--- src/rtl/alu_top.sv ---
// Registered ALU execute stage with four units (arith, logic, compare, shift), one enabled per cycle by ALU_FUN[3:2].
// Latency: one clk edge from operand/opcode sampling to result and flag; async active-high rst clears everything at once.
// Backpressure: none, a new opcode is accepted every cycle. Define ALU_SIGNED_CMP_EN for two's-complement greater/less.
module alu_top #(
    parameter int width = 16
) (
    input  logic             clk,
    input  logic             rst,
    input  logic [width-1:0] A,
    input  logic [width-1:0] B,
    input  logic [3:0]       ALU_FUN,
    output logic [width-1:0] Arith_OUT,
    output logic             Carry_OUT,
    output logic             Arith_Flag,
    output logic [width-1:0] Logic_OUT,
    output logic             Logic_Flag,
    output logic [width-1:0] CMP_OUT,
    output logic             CMP_Flag,
    output logic [width-1:0] Shift_OUT,
    output logic             Shift_Flag
);

    typedef enum logic [1:0] {
        UNIT_ARITH = 2'b00,
        UNIT_LOGIC = 2'b01,
        UNIT_CMP   = 2'b10,
        UNIT_SHIFT = 2'b11
    } unit_e;

    localparam logic [width-1:0] CMP_EQ_CODE = width'(1);
    localparam logic [width-1:0] CMP_GT_CODE = width'(2);
    localparam logic [width-1:0] CMP_LT_CODE = width'(3);

    unit_e            unit_sel;
    logic [1:0]       op_sel;

    logic [width:0]     sum;
    logic [width-1:0]   diff;
    logic [2*width-1:0] prod;
    logic [width-1:0]   quot;
    logic               div_by_zero;
    logic               a_gt_b;
    logic               a_lt_b;

    logic [width-1:0] arith_out_d, arith_out_q;
    logic             carry_out_d, carry_out_q;
    logic             arith_flag_d, arith_flag_q;
    logic [width-1:0] logic_out_d, logic_out_q;
    logic             logic_flag_d, logic_flag_q;
    logic [width-1:0] cmp_out_d, cmp_out_q;
    logic             cmp_flag_d, cmp_flag_q;
    logic [width-1:0] shift_out_d, shift_out_q;
    logic             shift_flag_d, shift_flag_q;

    assign unit_sel = unit_e'(ALU_FUN[3:2]);
    assign op_sel   = ALU_FUN[1:0];

    always_comb begin
        sum         = {1'b0, A} + {1'b0, B};
        diff        = A - B;
        prod        = {{width{1'b0}}, A} * {{width{1'b0}}, B};
        div_by_zero = (B == '0);
        quot        = div_by_zero ? '1 : (A / B);
`ifdef ALU_SIGNED_CMP_EN
        a_gt_b      = $signed(A) > $signed(B);
        a_lt_b      = $signed(A) < $signed(B);
`else
        a_gt_b      = A > B;
        a_lt_b      = A < B;
`endif
    end

    // Every unit defaults to cleared so a non-selected unit zeroes its bus and flag on the same edge.
    always_comb begin
        arith_out_d  = '0;
        carry_out_d  = 1'b0;
        arith_flag_d = 1'b0;
        logic_out_d  = '0;
        logic_flag_d = 1'b0;
        cmp_out_d    = '0;
        cmp_flag_d   = 1'b0;
        shift_out_d  = '0;
        shift_flag_d = 1'b0;

        case (unit_sel)
            UNIT_ARITH: begin
                arith_flag_d = 1'b1;
                case (op_sel)
                    2'b00: begin
                        arith_out_d = sum[width-1:0];
                        carry_out_d = sum[width];
                    end
                    2'b01: begin
                        arith_out_d = diff;
                        carry_out_d = (A < B);
                    end
                    2'b10: begin
                        arith_out_d = prod[width-1:0];
                        carry_out_d = |prod[2*width-1:width];
                    end
                    default: begin
                        arith_out_d = quot;
                        carry_out_d = div_by_zero;
                    end
                endcase
            end
            UNIT_LOGIC: begin
                logic_flag_d = 1'b1;
                case (op_sel)
                    2'b00:   logic_out_d = A & B;
                    2'b01:   logic_out_d = A | B;
                    2'b10:   logic_out_d = ~(A & B);
                    default: logic_out_d = ~(A | B);
                endcase
            end
            UNIT_CMP: begin
                cmp_flag_d = 1'b1;
                case (op_sel)
                    2'b00:   cmp_out_d = '0;
                    2'b01:   cmp_out_d = (A == B) ? CMP_EQ_CODE : '0;
                    2'b10:   cmp_out_d = a_gt_b   ? CMP_GT_CODE : '0;
                    default: cmp_out_d = a_lt_b   ? CMP_LT_CODE : '0;
                endcase
            end
            default: begin
                shift_flag_d = 1'b1;
                case (op_sel)
                    2'b00:   shift_out_d = {1'b0, A[width-1:1]};
                    2'b01:   shift_out_d = {A[width-2:0], 1'b0};
                    2'b10:   shift_out_d = {1'b0, B[width-1:1]};
                    default: shift_out_d = {B[width-2:0], 1'b0};
                endcase
            end
        endcase
    end

    always_ff @(posedge clk or posedge rst) begin
        if (rst) begin
            arith_out_q  <= '0;
            carry_out_q  <= 1'b0;
            arith_flag_q <= 1'b0;
            logic_out_q  <= '0;
            logic_flag_q <= 1'b0;
            cmp_out_q    <= '0;
            cmp_flag_q   <= 1'b0;
            shift_out_q  <= '0;
            shift_flag_q <= 1'b0;
        end else begin
            arith_out_q  <= arith_out_d;
            carry_out_q  <= carry_out_d;
            arith_flag_q <= arith_flag_d;
            logic_out_q  <= logic_out_d;
            logic_flag_q <= logic_flag_d;
            cmp_out_q    <= cmp_out_d;
            cmp_flag_q   <= cmp_flag_d;
            shift_out_q  <= shift_out_d;
            shift_flag_q <= shift_flag_d;
        end
    end

    assign Arith_OUT  = arith_out_q;
    assign Carry_OUT  = carry_out_q;
    assign Arith_Flag = arith_flag_q;
    assign Logic_OUT  = logic_out_q;
    assign Logic_Flag = logic_flag_q;
    assign CMP_OUT    = cmp_out_q;
    assign CMP_Flag   = cmp_flag_q;
    assign Shift_OUT  = shift_out_q;
    assign Shift_Flag = shift_flag_q;

endmodule

--- config.mk ---
export PLATFORM = asap7
export DESIGN_NAME = alu_top
export DESIGN_NICKNAME = d
export VERILOG_FILES = /design/src/rtl/alu_top.sv
export SDC_FILE = /design/constraint.sdc
export NUM_CORES = 1
export LEC_CHECK = 0
export ABC_AREA = 1
export BUFFER_PORTS_ARGS = -buffer_cell BUFx2_ASAP7_75t_R
export CAP_MARGIN = 20
export CORE_UTILIZATION = 65
export CORNER = WC
export CTS_CLUSTER_SIZE = 12
export DETAILED_ROUTE_END_ITERATION = 6
export GPL_ROUTABILITY_DRIVEN = 0
export PLACE_DENSITY = 0.85
export SLEW_MARGIN = 10
export SYNTH_ARGS = -nofsm -noshare
export SYNTH_HDL_FRONTEND = slang
export SYNTH_SLANG_ARGS = --single-unit
--- constraint.sdc ---
# times in ps, capacitances in fF
create_clock -name clk -period 10560 [get_ports clk]
set_clock_uncertainty 20 [all_clocks]
set_input_delay 2640 -clock clk [delete_from_list [all_inputs] [get_ports clk]]
set_output_delay 2640 -clock clk [all_outputs]
set_load 3 [all_outputs]
==> results of run 1 <==
==> cell usage in the layout (no fill, tap or decap), types with 3 or more instances in the layout <==
master,n
AND4x1,3
XOR2x2,189
BUFx3,10
OA211x2,11
AND5x1,3
NOR2x1,434
OA21x2,79
FAx1,197
NAND2x1,481
OR5x1,3
XNOR2x2,31
OA22x2,4
NAND3x1,118
TIEHIx1,55
BUFx2,133
NOR2x2,24
AO32x1,15
OR2x2,8
BUFx8,5
AND2x4,3
INVx5,3
MAJx2,20
AO22x1,33
INVx1,769
AO21x1,96
NOR3x1,45
OAI21x1,338
OR3x1,27
NAND2x2,29
INVx2,16
DFFASRHQNx1,55
AND3x1,48
AOI22x1,4
AND2x2,286
TIELOx1,14
AOI21x1,405
==> sequential cells by signal, indices dropped and copies added, names as in the netlist, 2 cells and up <==
register / flops
Logic_OUT: 16
Shift_OUT: 16
CMP_OUT: 2
Arith_OUT: 16
==> metal layers <==
layer / part of all wire [%] / vias up / global-route usage [%]
M2: 29 / 17600 / 35.4
M1: - / 11900 / -
M4: 15 / 292 / 3.52
M6: 0.30 / 4 / 0.0756
M7: 0.10 / - / 0.143
M3: 52 / 2669 / 35.5
M5: 2.7 / 18 / 2.53
==> cells by family after synthesis <==
kind of cell             Yosys count  synth area share, %
buffers and inverters            993                 13.3
flip-flops                        55                 5.02
adder cells (fa/ha/maj)          217                 10.3
XOR/XNOR                         220                 8.49
other                              2               0.0210
AND/OR/NAND/NOR                 1514                 35.7
AO/OA/AOI/OAI                    993                 27.2
==> worst max-delay path: cells and delay by family <==
kind,cells,cell delay (ps)
buffers and inverters,17,996
xor gates and xnor gates,1,54
AOI/OAI and AO/OA,33,1335
and+or+nand+nor,64,3156
adders and majority gates,5,266
==> final timing paths <==
kind	startpoint	to	depth (start not counted)	slack, ps
max	B[14]	Arith_OUT[0]$_DFF_PP0_	120	2074
min	rst	Logic_OUT[4]$_DFF_PP0_	2	2559
max in group asynchronous	rst	Arith_OUT[8]$_DFF_PP0_	3	7769
min in group clk	ALU_FUN[2]	CMP_Flag$_DFF_PP0_	2	2584
==> area by class of cell <==
cell class              count  area, um2
flip-flops and latches     55       20.8
fillers                  3349        216
well taps                 233       6.79
clock inverters             3      0.554
inverters                 789       34.9
repair buffers            144       10.7
multi-input cells        2944        339
tie cells                  69       3.02
clock buffers               5      0.875
==> through the flow <==
stage / util [%] / cell area (um2)
detailed placement: 65.6 / 415
finish: 65.8 / 417
CTS: 65.8 / 417
floorplan: - / 419
global placement: 65.6 / 415
global route: 65.8 / 417
==> power by group through the flow <==
stage / registers (uW) / logic, uW / clock network (uW)
floorplan: 3.95 / 106 / 0
global placement: 3.99 / 115 / 0
detailed placement: 3.99 / 116 / 0
CTS: 3.90 / 117 / 3.47
global route: 3.92 / 122 / 3.65
finish: 3.90 / 117 / 3.50
==> summary.txt, run 1 <==
Run status
  – Outcome: finished, final reports clean

Floorplanning
  – Core footprint: ~630 um2
  – Initial Util: 65.6%
  – Die width: 27.3 um
  – Die Height: 27.3 um
  – Die ar.: about 740 um2
  – # IOs: roughly 110
  – Cell Rows: 93

Synth
  – Most frequent cell after synthesis: INVx1
  – Yosys top cell by area: AOI21x1
  – Synth top area share: roughly 11%
  – Synth Flop Type: DFFASRHQNx1
  – Post-synth top cells: INVx1 (776), NAND2x1 (481), NOR2x1 (434), AOI21x1 (405), OAI21x1 (338)
  – Synth Register Bits: between 50 and 60
  – Avg Inst Size Synth: between 0.1 and 0.15 um2
  – Netlist cell types: just over 50
  – Ys async rst share: 100%
  – Synth Warn #: 1
  – Post-Syn Instances: 3,994
  – Dominant cells by area after synthesis: AOI21x1 (11%), NAND2x1 (10%), FAx1 (9.7%)
  – Seq/Total Area, Yosys: under 10%
  – Synthesized area: 416 um2

Worst setup path
  – Critical Path Most Common Cell: NAND2x1
  – Critical Path RT: 10,583 ps
  – CP Capture Type: register
  – Crit path largest cell delay: approximately 140 ps
  – Worst EP arrival: ~8500 ps
  – CP max FO: 26
  – Crit Path Category: in2reg
  – Worst path slowest cell: NAND2x1
  – CP startpoint kind: primary input

Drt
  – Iteration-0 DRC Markers: approximately 540
  – Initial DRT Pass Iterations: 5
  – Routed WL per cell: roughly 2.3 um
  – Post-route ant nets: 0
  – Routed M2 length: ~2.9 mm
  – M3 WL post-DR: roughly 5 mm
  – Via count: 32,500
  – Drc violations: 0
  – Post-Route WL: 9.81 mm
  – WL M4: 1.51 mm
  – Vias/cell: roughly 7.7

STA
  – Hold Worst Slack: ~2600 ps
  – Final setup viols: 0
  – Final Hold Vio Count: 0
  – Max Clk Rate: between 100 and 150 MHz
  – Period utilization: between 80% and 90%
  – Final worst slack: just over 2000 ps
  – Setup TNS: 0 ps
  – RSZ-0062 raised after global routing: false
  – Min Tclk post-route: 8486 ps
  – Max-slew headroom: between 10% and 20%
  – Slew @ Worst Pin: 263 ps
  – Slew Limit Fails: 0

Finish
  – Synth-to-layout area growth: 0.309%
  – Share of cells above drive strength 1: ~21%
  – ANT cells: 0
  – Final non-filler cell total: roughly 4,200
  – Final layout net count: between 4,000 and 5,000

Clocking
  – H-Tree Depth: 2
  – Clock Path Buffers: 2
  – Clock-pin slew on the worst setup and hold paths: approximately 35 ps
  – Hold Buf Count CTS: 0
  – CTS Sinks: between 50 and 60
  – Total setup buffers inserted after CTS: 0
  – CTS Buf Count: 5
  – CTS tree: built
  – CTS root buffer: BUFx8
  – # resized after CTS: 0

Power and ir drop
  – Internal power: ~55 uW
  – Pwr dens: 298 nW/um2
  – Flop pwr share: between 3 and 4%
  – Clock network fraction of total power: roughly 2.8%
  – Lkg Pwr: roughly 4 uW
  – Total power: 124 uW
  – Combinational power share: about 94%
  – Sw Ratio: between 50% and 60%
  – Max IR drop VDD: between 0.3 and 0.4 mV
  – Net switching power: ~65 uW

Place
  – DP Worst Slack: between 2000 and 2500 ps
  – Port Buffer Count: 92
  – DP HPWL: approximately 8 mm
  – Placed cells: around 4,200

Job
  – Max Cap Viol: 0

GRT
  – Vias in the first global route: slightly below 30,000
  – GRT Util Overall: approximately 16%
  – First-pass GRT wire length: 15.3 mm
  – Largest net degree at the start of global routing: 39
  – Grt total ovfl: 0

Hold path
  – Worst hold path class: in2async
(Power assumes the default switching activity.)
==> run 2, diff against run 1 <==
--- a/config.mk
+++ b/config.mk
@@ -8,12 +8,12 @@
 export ABC_AREA = 1
 export BUFFER_PORTS_ARGS = -buffer_cell BUFx2_ASAP7_75t_R
 export CAP_MARGIN = 20
-export CORE_UTILIZATION = 65
+export CORE_UTILIZATION = 59
 export CORNER = WC
 export CTS_CLUSTER_SIZE = 12
 export DETAILED_ROUTE_END_ITERATION = 6
 export GPL_ROUTABILITY_DRIVEN = 0
-export PLACE_DENSITY = 0.85
+export PLACE_DENSITY = 0.82
 export SLEW_MARGIN = 10
 export SYNTH_ARGS = -nofsm -noshare
 export SYNTH_HDL_FRONTEND = slang
==> constraint.sdc (replaced) <==
# times in ps, capacitances in fF
create_clock -name clk -period 7010 [get_ports clk]
set_clock_uncertainty 20 [all_clocks]
set_input_delay 1752.5 -clock clk [delete_from_list [all_inputs] [get_ports clk]]
set_output_delay 1752.5 -clock clk [all_outputs]
set_load 3 [all_outputs]
==> summary.txt, run 2 (same netlist as run 1, synthesis figures left out) <==
Run status
  – Outcome: finished, final reports clean

Floorplanning
  – # IOs: between 100 and 150
  – Die ar.: between 800 and 900 um2
  – Core footprint: around 700 um2
  – Die width: ~29 um
  – Die Height: around 29 um
  – Initial Util: around 60%
  – Cell Rows: roughly 100

Worst setup path
  – CP Capture Type: register
  – Worst path slowest cell: BUFx2
  – CP startpoint kind: primary input
  – CP max FO: 29
  – Critical Path RT: between 7000 and 8000 ps
  – Family with the most delay on the worst path: simple AND/OR/NAND/NOR gates
  – Crit Path Category: in2reg
  – Crit path buf inv count: 20
  – Crit path largest cell delay: 95 ps
  – Worst EP arrival: a little under 7000 ps

GRT
  – Gr busiest metal: M2
  – M2 GRT Util: approximately a third
  – Largest net degree at the start of global routing: 39
  – GRT Util Overall: between 10 and 15%
  – GRT M4 Usage: ~3.7%
  – Grt total ovfl: 0
  – Vias in the first global route: between 20,000 and 30,000
  – First-pass GRT wire length: ~15 mm
  – M3 usage: 31.3%

STA
  – Final Hold Vio Count: 0
  – Min Tclk post-route: 6791 ps
  – Max-slew headroom: roughly 18%
  – Final setup viols: 0
  – Period utilization: about 97%
  – Hold Worst Slack: around 1700 ps
  – Max Clk Rate: ~150 MHz
  – Final worst slack: roughly 220 ps
  – Slew Limit Fails: 0
  – Slew @ Worst Pin: 262 ps

Clocking
  – Hold Buf Count CTS: 0
  – Clock Path Buffers: 2
  – Clock-pin slew on the worst setup and hold paths: between 30 and 40 ps
  – CTS root buffer: BUFx8
  – H-Tree Depth: 2
  – CTS tree: built
  – CTS Sinks: 55
  – CTS Buf Count: 5

Drt
  – Drc violations: 0
  – Vias/cell: 7.53
  – Post-Route WL: 9.93 mm
  – Post-route ant nets: 0
  – Routed WL per cell: around 2.3 um
  – Initial DRT Pass Iterations: 6
  – Via count: about 32,000
  – Iteration-0 DRC Markers: between 400 and 500

Finish
  – Share of cells above drive strength 1: roughly 22%
  – Commonest non-fill, non-tap cell in the layout: INVx1
  – ANT cells: 0
  – Most frequent cells in the layout: INVx1 (769), NAND2x1 (479), NOR2x1 (433)
  – Synth-to-layout area growth: 1.00%
  – Final layout net count: about 4,300

Hold path
  – Worst hold stages: 2
  – Worst hold path class: in2reg
  – WHS Endpoint: CMP_Flag$_DFF_PP0_
  – HP Start: ALU_FUN[2]

Power and ir drop
  – Max IR drop VDD: roughly 0.89 mV
  – Lkg Pwr: ~4 uW
  – Pwr dens: between 400 and 500 nW/um2
  – Total power: approximately 190 uW

Place
  – DP Worst Slack: 53.7 ps
  – Port Buffer Count: 92
  – DP HPWL: around 8 mm

Job
  – Max Cap Viol: 0
## run 2: cell types whose count changed in the layout (fill, tap and decap cells not counted), moves of 2 or more
cell,delta
BUFx6f,+5
BUFx3,+10
NAND2x1,-2
BUFx2,+11
NAND2x2,+2
## run 2: area by class of cell
| cell class | instances | area (um2) |
|---|---|---|
| Clock buffer | 6 | 1.05 |
| Inverter | 789 | 34.9 |
| Tap cell | 246 | 7.17 |
| Timing Repair Buffer | 171 | 13.2 |
| Sequential cell | 55 | 20.8 |
| Clock inverter | 2 | 0.190 |
| Tie cell | 69 | 3.02 |
| Fill cell | 3734 | 282 |
| Multi-Input combinational cell | 2944 | 339 |
## run 2: worst max path at each step
stage,start,to,cells after the start
5_1_grt,B[5],Arith_OUT[0]$_DFF_PP0_,119
6_report,B[5],Arith_OUT[0]$_DFF_PP0_,118
3_5_place_dp,B[5],Arith_OUT[0]$_DFF_PP0_,116
4_1_cts,B[5],Arith_OUT[0]$_DFF_PP0_,116
3_3_place_gp,B[5],Arith_OUT[0]$_DFF_PP0_,119
2_1_floorplan,B[13],Arith_OUT[0]$_DFF_PP0_,125
## run 2: metal layers
layer  part of all wire [%]  routed length (um)  vias to the layer above
M7                    0.030                   3                        -
M6                     0.11                  11                        2
M5                      3.5                 343                       10
M4                       16                1580                      307
M3                       51                5070                     2538
M2                       29                2920                    17400
M1                        -                   -                    12000
## run 2: power breakdown
part / internal [uW] / switching, uW / total (uW)
clock network: 2.42 / 2.68 / 5.12
logic: 75.9 / 95.7 / 175
registers: 5.50 / 0.179 / 5.79
total: 83.8 / 98.5 / 186
## run 2: what timing repair did
action                                  4_1_cts  5_1_grt
gates resized for setup                       0        5
setup buffers                                 0       14
endpoints found under the setup margin        0        1
## run 2: metrics by stage
step	setup TNS [ps]	util, %	cells	area (um2)
finish	0	59.8	4282	420
detailed placement	0	59.4	4260	417
global route	-0.650	59.8	4282	420
floorplan	0	-	4061	419
global placement	0	59.4	4260	417
CTS	0	59.6	4268	418
==> run 3, diff against run 2 <==
--- a/config.mk
+++ b/config.mk
@@ -10,6 +10,7 @@
 export CAP_MARGIN = 20
 export CORE_UTILIZATION = 59
 export CORNER = WC
+export CTS_BUF_LIST = BUFx16f_ASAP7_75t_R
 export CTS_CLUSTER_SIZE = 12
 export DETAILED_ROUTE_END_ITERATION = 6
 export GPL_ROUTABILITY_DRIVEN = 0
==> summary.txt, run 3 (same netlist as run 1, synthesis figures left out) <==
Clocking
  – Clock-pin slew on the worst setup and hold paths: roughly 20 ps
  – CTS root buffer: BUFx16f
  – Clock Path Buffers: 2
  – CTS Buf Count: 5
  – H-Tree Depth: 2
  – CTS Sinks: 55
  – CTS tree: built

STA
  – RSZ-0062 raised after global routing: false
  – Max Clk Rate: about 150 MHz
  – Hold Worst Slack: 1706 ps
  – Slew Limit Fails: 0
  – Min Tclk post-route: 6766 ps
  – Setup TNS: 0 ps
  – Final setup viols: 0
  – Max-slew headroom: 18.1%
  – Final Hold Vio Count: 0
  – Slew @ Worst Pin: around 260 ps
  – Period utilization: a little over nine tenths

Power and ir drop
  – Max IR drop VDD: about 0.9 mV
  – Clock network fraction of total power: under 10%
  – Net switching power: around 100 uW
  – Lkg Pwr: around 4 uW
  – Internal power: between 80 and 90 uW
  – Flop pwr share: under 10%
  – Combinational power share: 93.1%
  – Pwr dens: roughly 450 nW/um2
  – Sw Ratio: between 50 and 60%

Floorplanning
  – # IOs: between 100 and 150
  – Die ar.: just over 800 um2
  – Cell Rows: between 90 and 100
  – Die width: roughly 29 um
  – Die Height: 28.5 um
  – Core footprint: around 700 um2
  – Initial Util: between 50% and 60%

Finish
  – Final non-filler cell total: between 4,000 and 5,000
  – Final layout net count: 4,274
  – Share of cells above drive strength 1: approximately 22%
  – Post-layout util: 60.0%
  – Filler instances: between 3,000 and 4,000
  – ANT cells: 0
  – Synth-to-layout area growth: 1.23%
  – Most frequent cells in the layout: INVx1 (769), NAND2x1 (479), NOR2x1 (433)
  – Commonest non-fill, non-tap cell in the layout: INVx1
  – Final instance area: 421 um2

Worst setup path
  – Critical Path RT: approximately 7000 ps
  – Worst EP arrival: 6768 ps
  – Worst path slowest cell: BUFx2
  – Critical Path Most Common Cell: OAI21x1
  – Crit path largest cell delay: between 90 and 100 ps
  – CP max FO: 29
  – CP startpoint kind: primary input
  – Critical Path Start: B[5]
  – CP Capture Type: register
  – Crit Path Category: in2reg

GRT
  – Vias in the first global route: about 30,000
  – Grt total ovfl: 0
  – GRT Util Overall: approximately 15%
  – Largest net degree at the start of global routing: 39
  – First-pass GRT wire length: approximately 15 mm

Run status
  – Outcome: finished, final reports clean

Place
  – Post-DP Area: roughly 420 um2
  – Placed cells: about 4,300
  – Port Buffer Count: a little over 90
  – DP HPWL: ~8.2 mm

Hold path
  – Worst hold path class: in2reg
  – HP Start: ALU_FUN[2]

Drt
  – Via count: between 30,000 and 40,000
  – Drc violations: 0
  – Post-route ant nets: 0
  – Iteration-0 DRC Markers: ~550
  – Initial DRT Pass Iterations: 4
  – Post-Route WL: ~9.9 mm
  – Vias/cell: roughly 7.5
  – Routed WL per cell: between 2 and 2.5 um

Job
  – Max Cap Viol: 0
==> run 3: through the flow <==
step | setup WS (ps) | power (uW)
after CTS | 118 | 187
final | 244 | 188
after detailed placement | 53.7 | 180
after global placement | 159 | 178
after global routing | 31.8 | 197
after floorplan | 909 | 163
==> run 3: critical path: cells and delay by family <==
| family | cells | cell delay, ps |
|---|---|---|
| XOR/XNOR | 3 | 176 |
| buffers and inverters | 19 | 941 |
| AO/OA/AOI/OAI | 37 | 1361 |
| adder cells (fa/ha/maj) | 6 | 334 |
| AND/OR/NAND/NOR | 52 | 2145 |
==> run 3: area by class of cell <==
cell class / count / area (um2) / share of cell area (%)
Multi-Input combinational cell: 2944 / 339 / 80.7
Inverter: 789 / 34.9 / 8.29
Sequential cell: 55 / 20.8 / 4.96
Timing Repair Buffer: 175 / 13.6 / 3.23
Tap cell: 246 / 7.17 / 1.70
Tie cell: 69 / 3.02 / 0.717
Clock buffer: 5 / 1.60 / 0.381
Clock inverter: 3 / 0.248 / 0.0589
==> run 3: power by group through the flow <==
| stage | clock [uW] | combinational, uW | sequential [uW] |
|---|---|---|---|
| 3_3_place_gp | 0 | 172 | 5.92 |
| 6_report | 7.08 | 175 | 5.82 |
| 2_1_floorplan | 0 | 157 | 5.89 |
| 3_5_place_dp | 0 | 174 | 5.93 |
| 5_1_grt | 7.28 | 184 | 5.86 |
| 4_1_cts | 7.06 | 174 | 5.84 |
==> run 3: path summary, 6_finish.rpt <==
check                                         end  slack, ps  cells past startpoint
max in group asynchronous  Arith_OUT[9]$_DFF_PP0_       5066                      3
setup / recovery           Arith_OUT[0]$_DFF_PP0_        244                    117
hold / removal                 CMP_Flag$_DFF_PP0_       1706                      2
min in group asynchronous  Logic_OUT[3]$_DFF_PP0_       1712                      2
==> run 3: layer usage <==
metal / routed length, um / part of all wire (%) / vias to the layer above / global-route usage [%]
M4: 1590 / 16 / 291 / 3.61
M6: 8 / 0.081 / 4 / 0.0978
M7: 7 / 0.070 / - / 0.0952
M5: 334 / 3.4 / 6 / 3.00
M3: 5080 / 51 / 2495 / 31.4
M2: 2920 / 29 / 17500 / 32.2
M1: - / - / 12000 / -
==> run 3: timing repair <==
item / CTS / global route
setup buffers: 0 / 18
gates resized for setup: 0 / 5
setup endpoints to repair: 0 / 1
hold buffers: 0 / 0
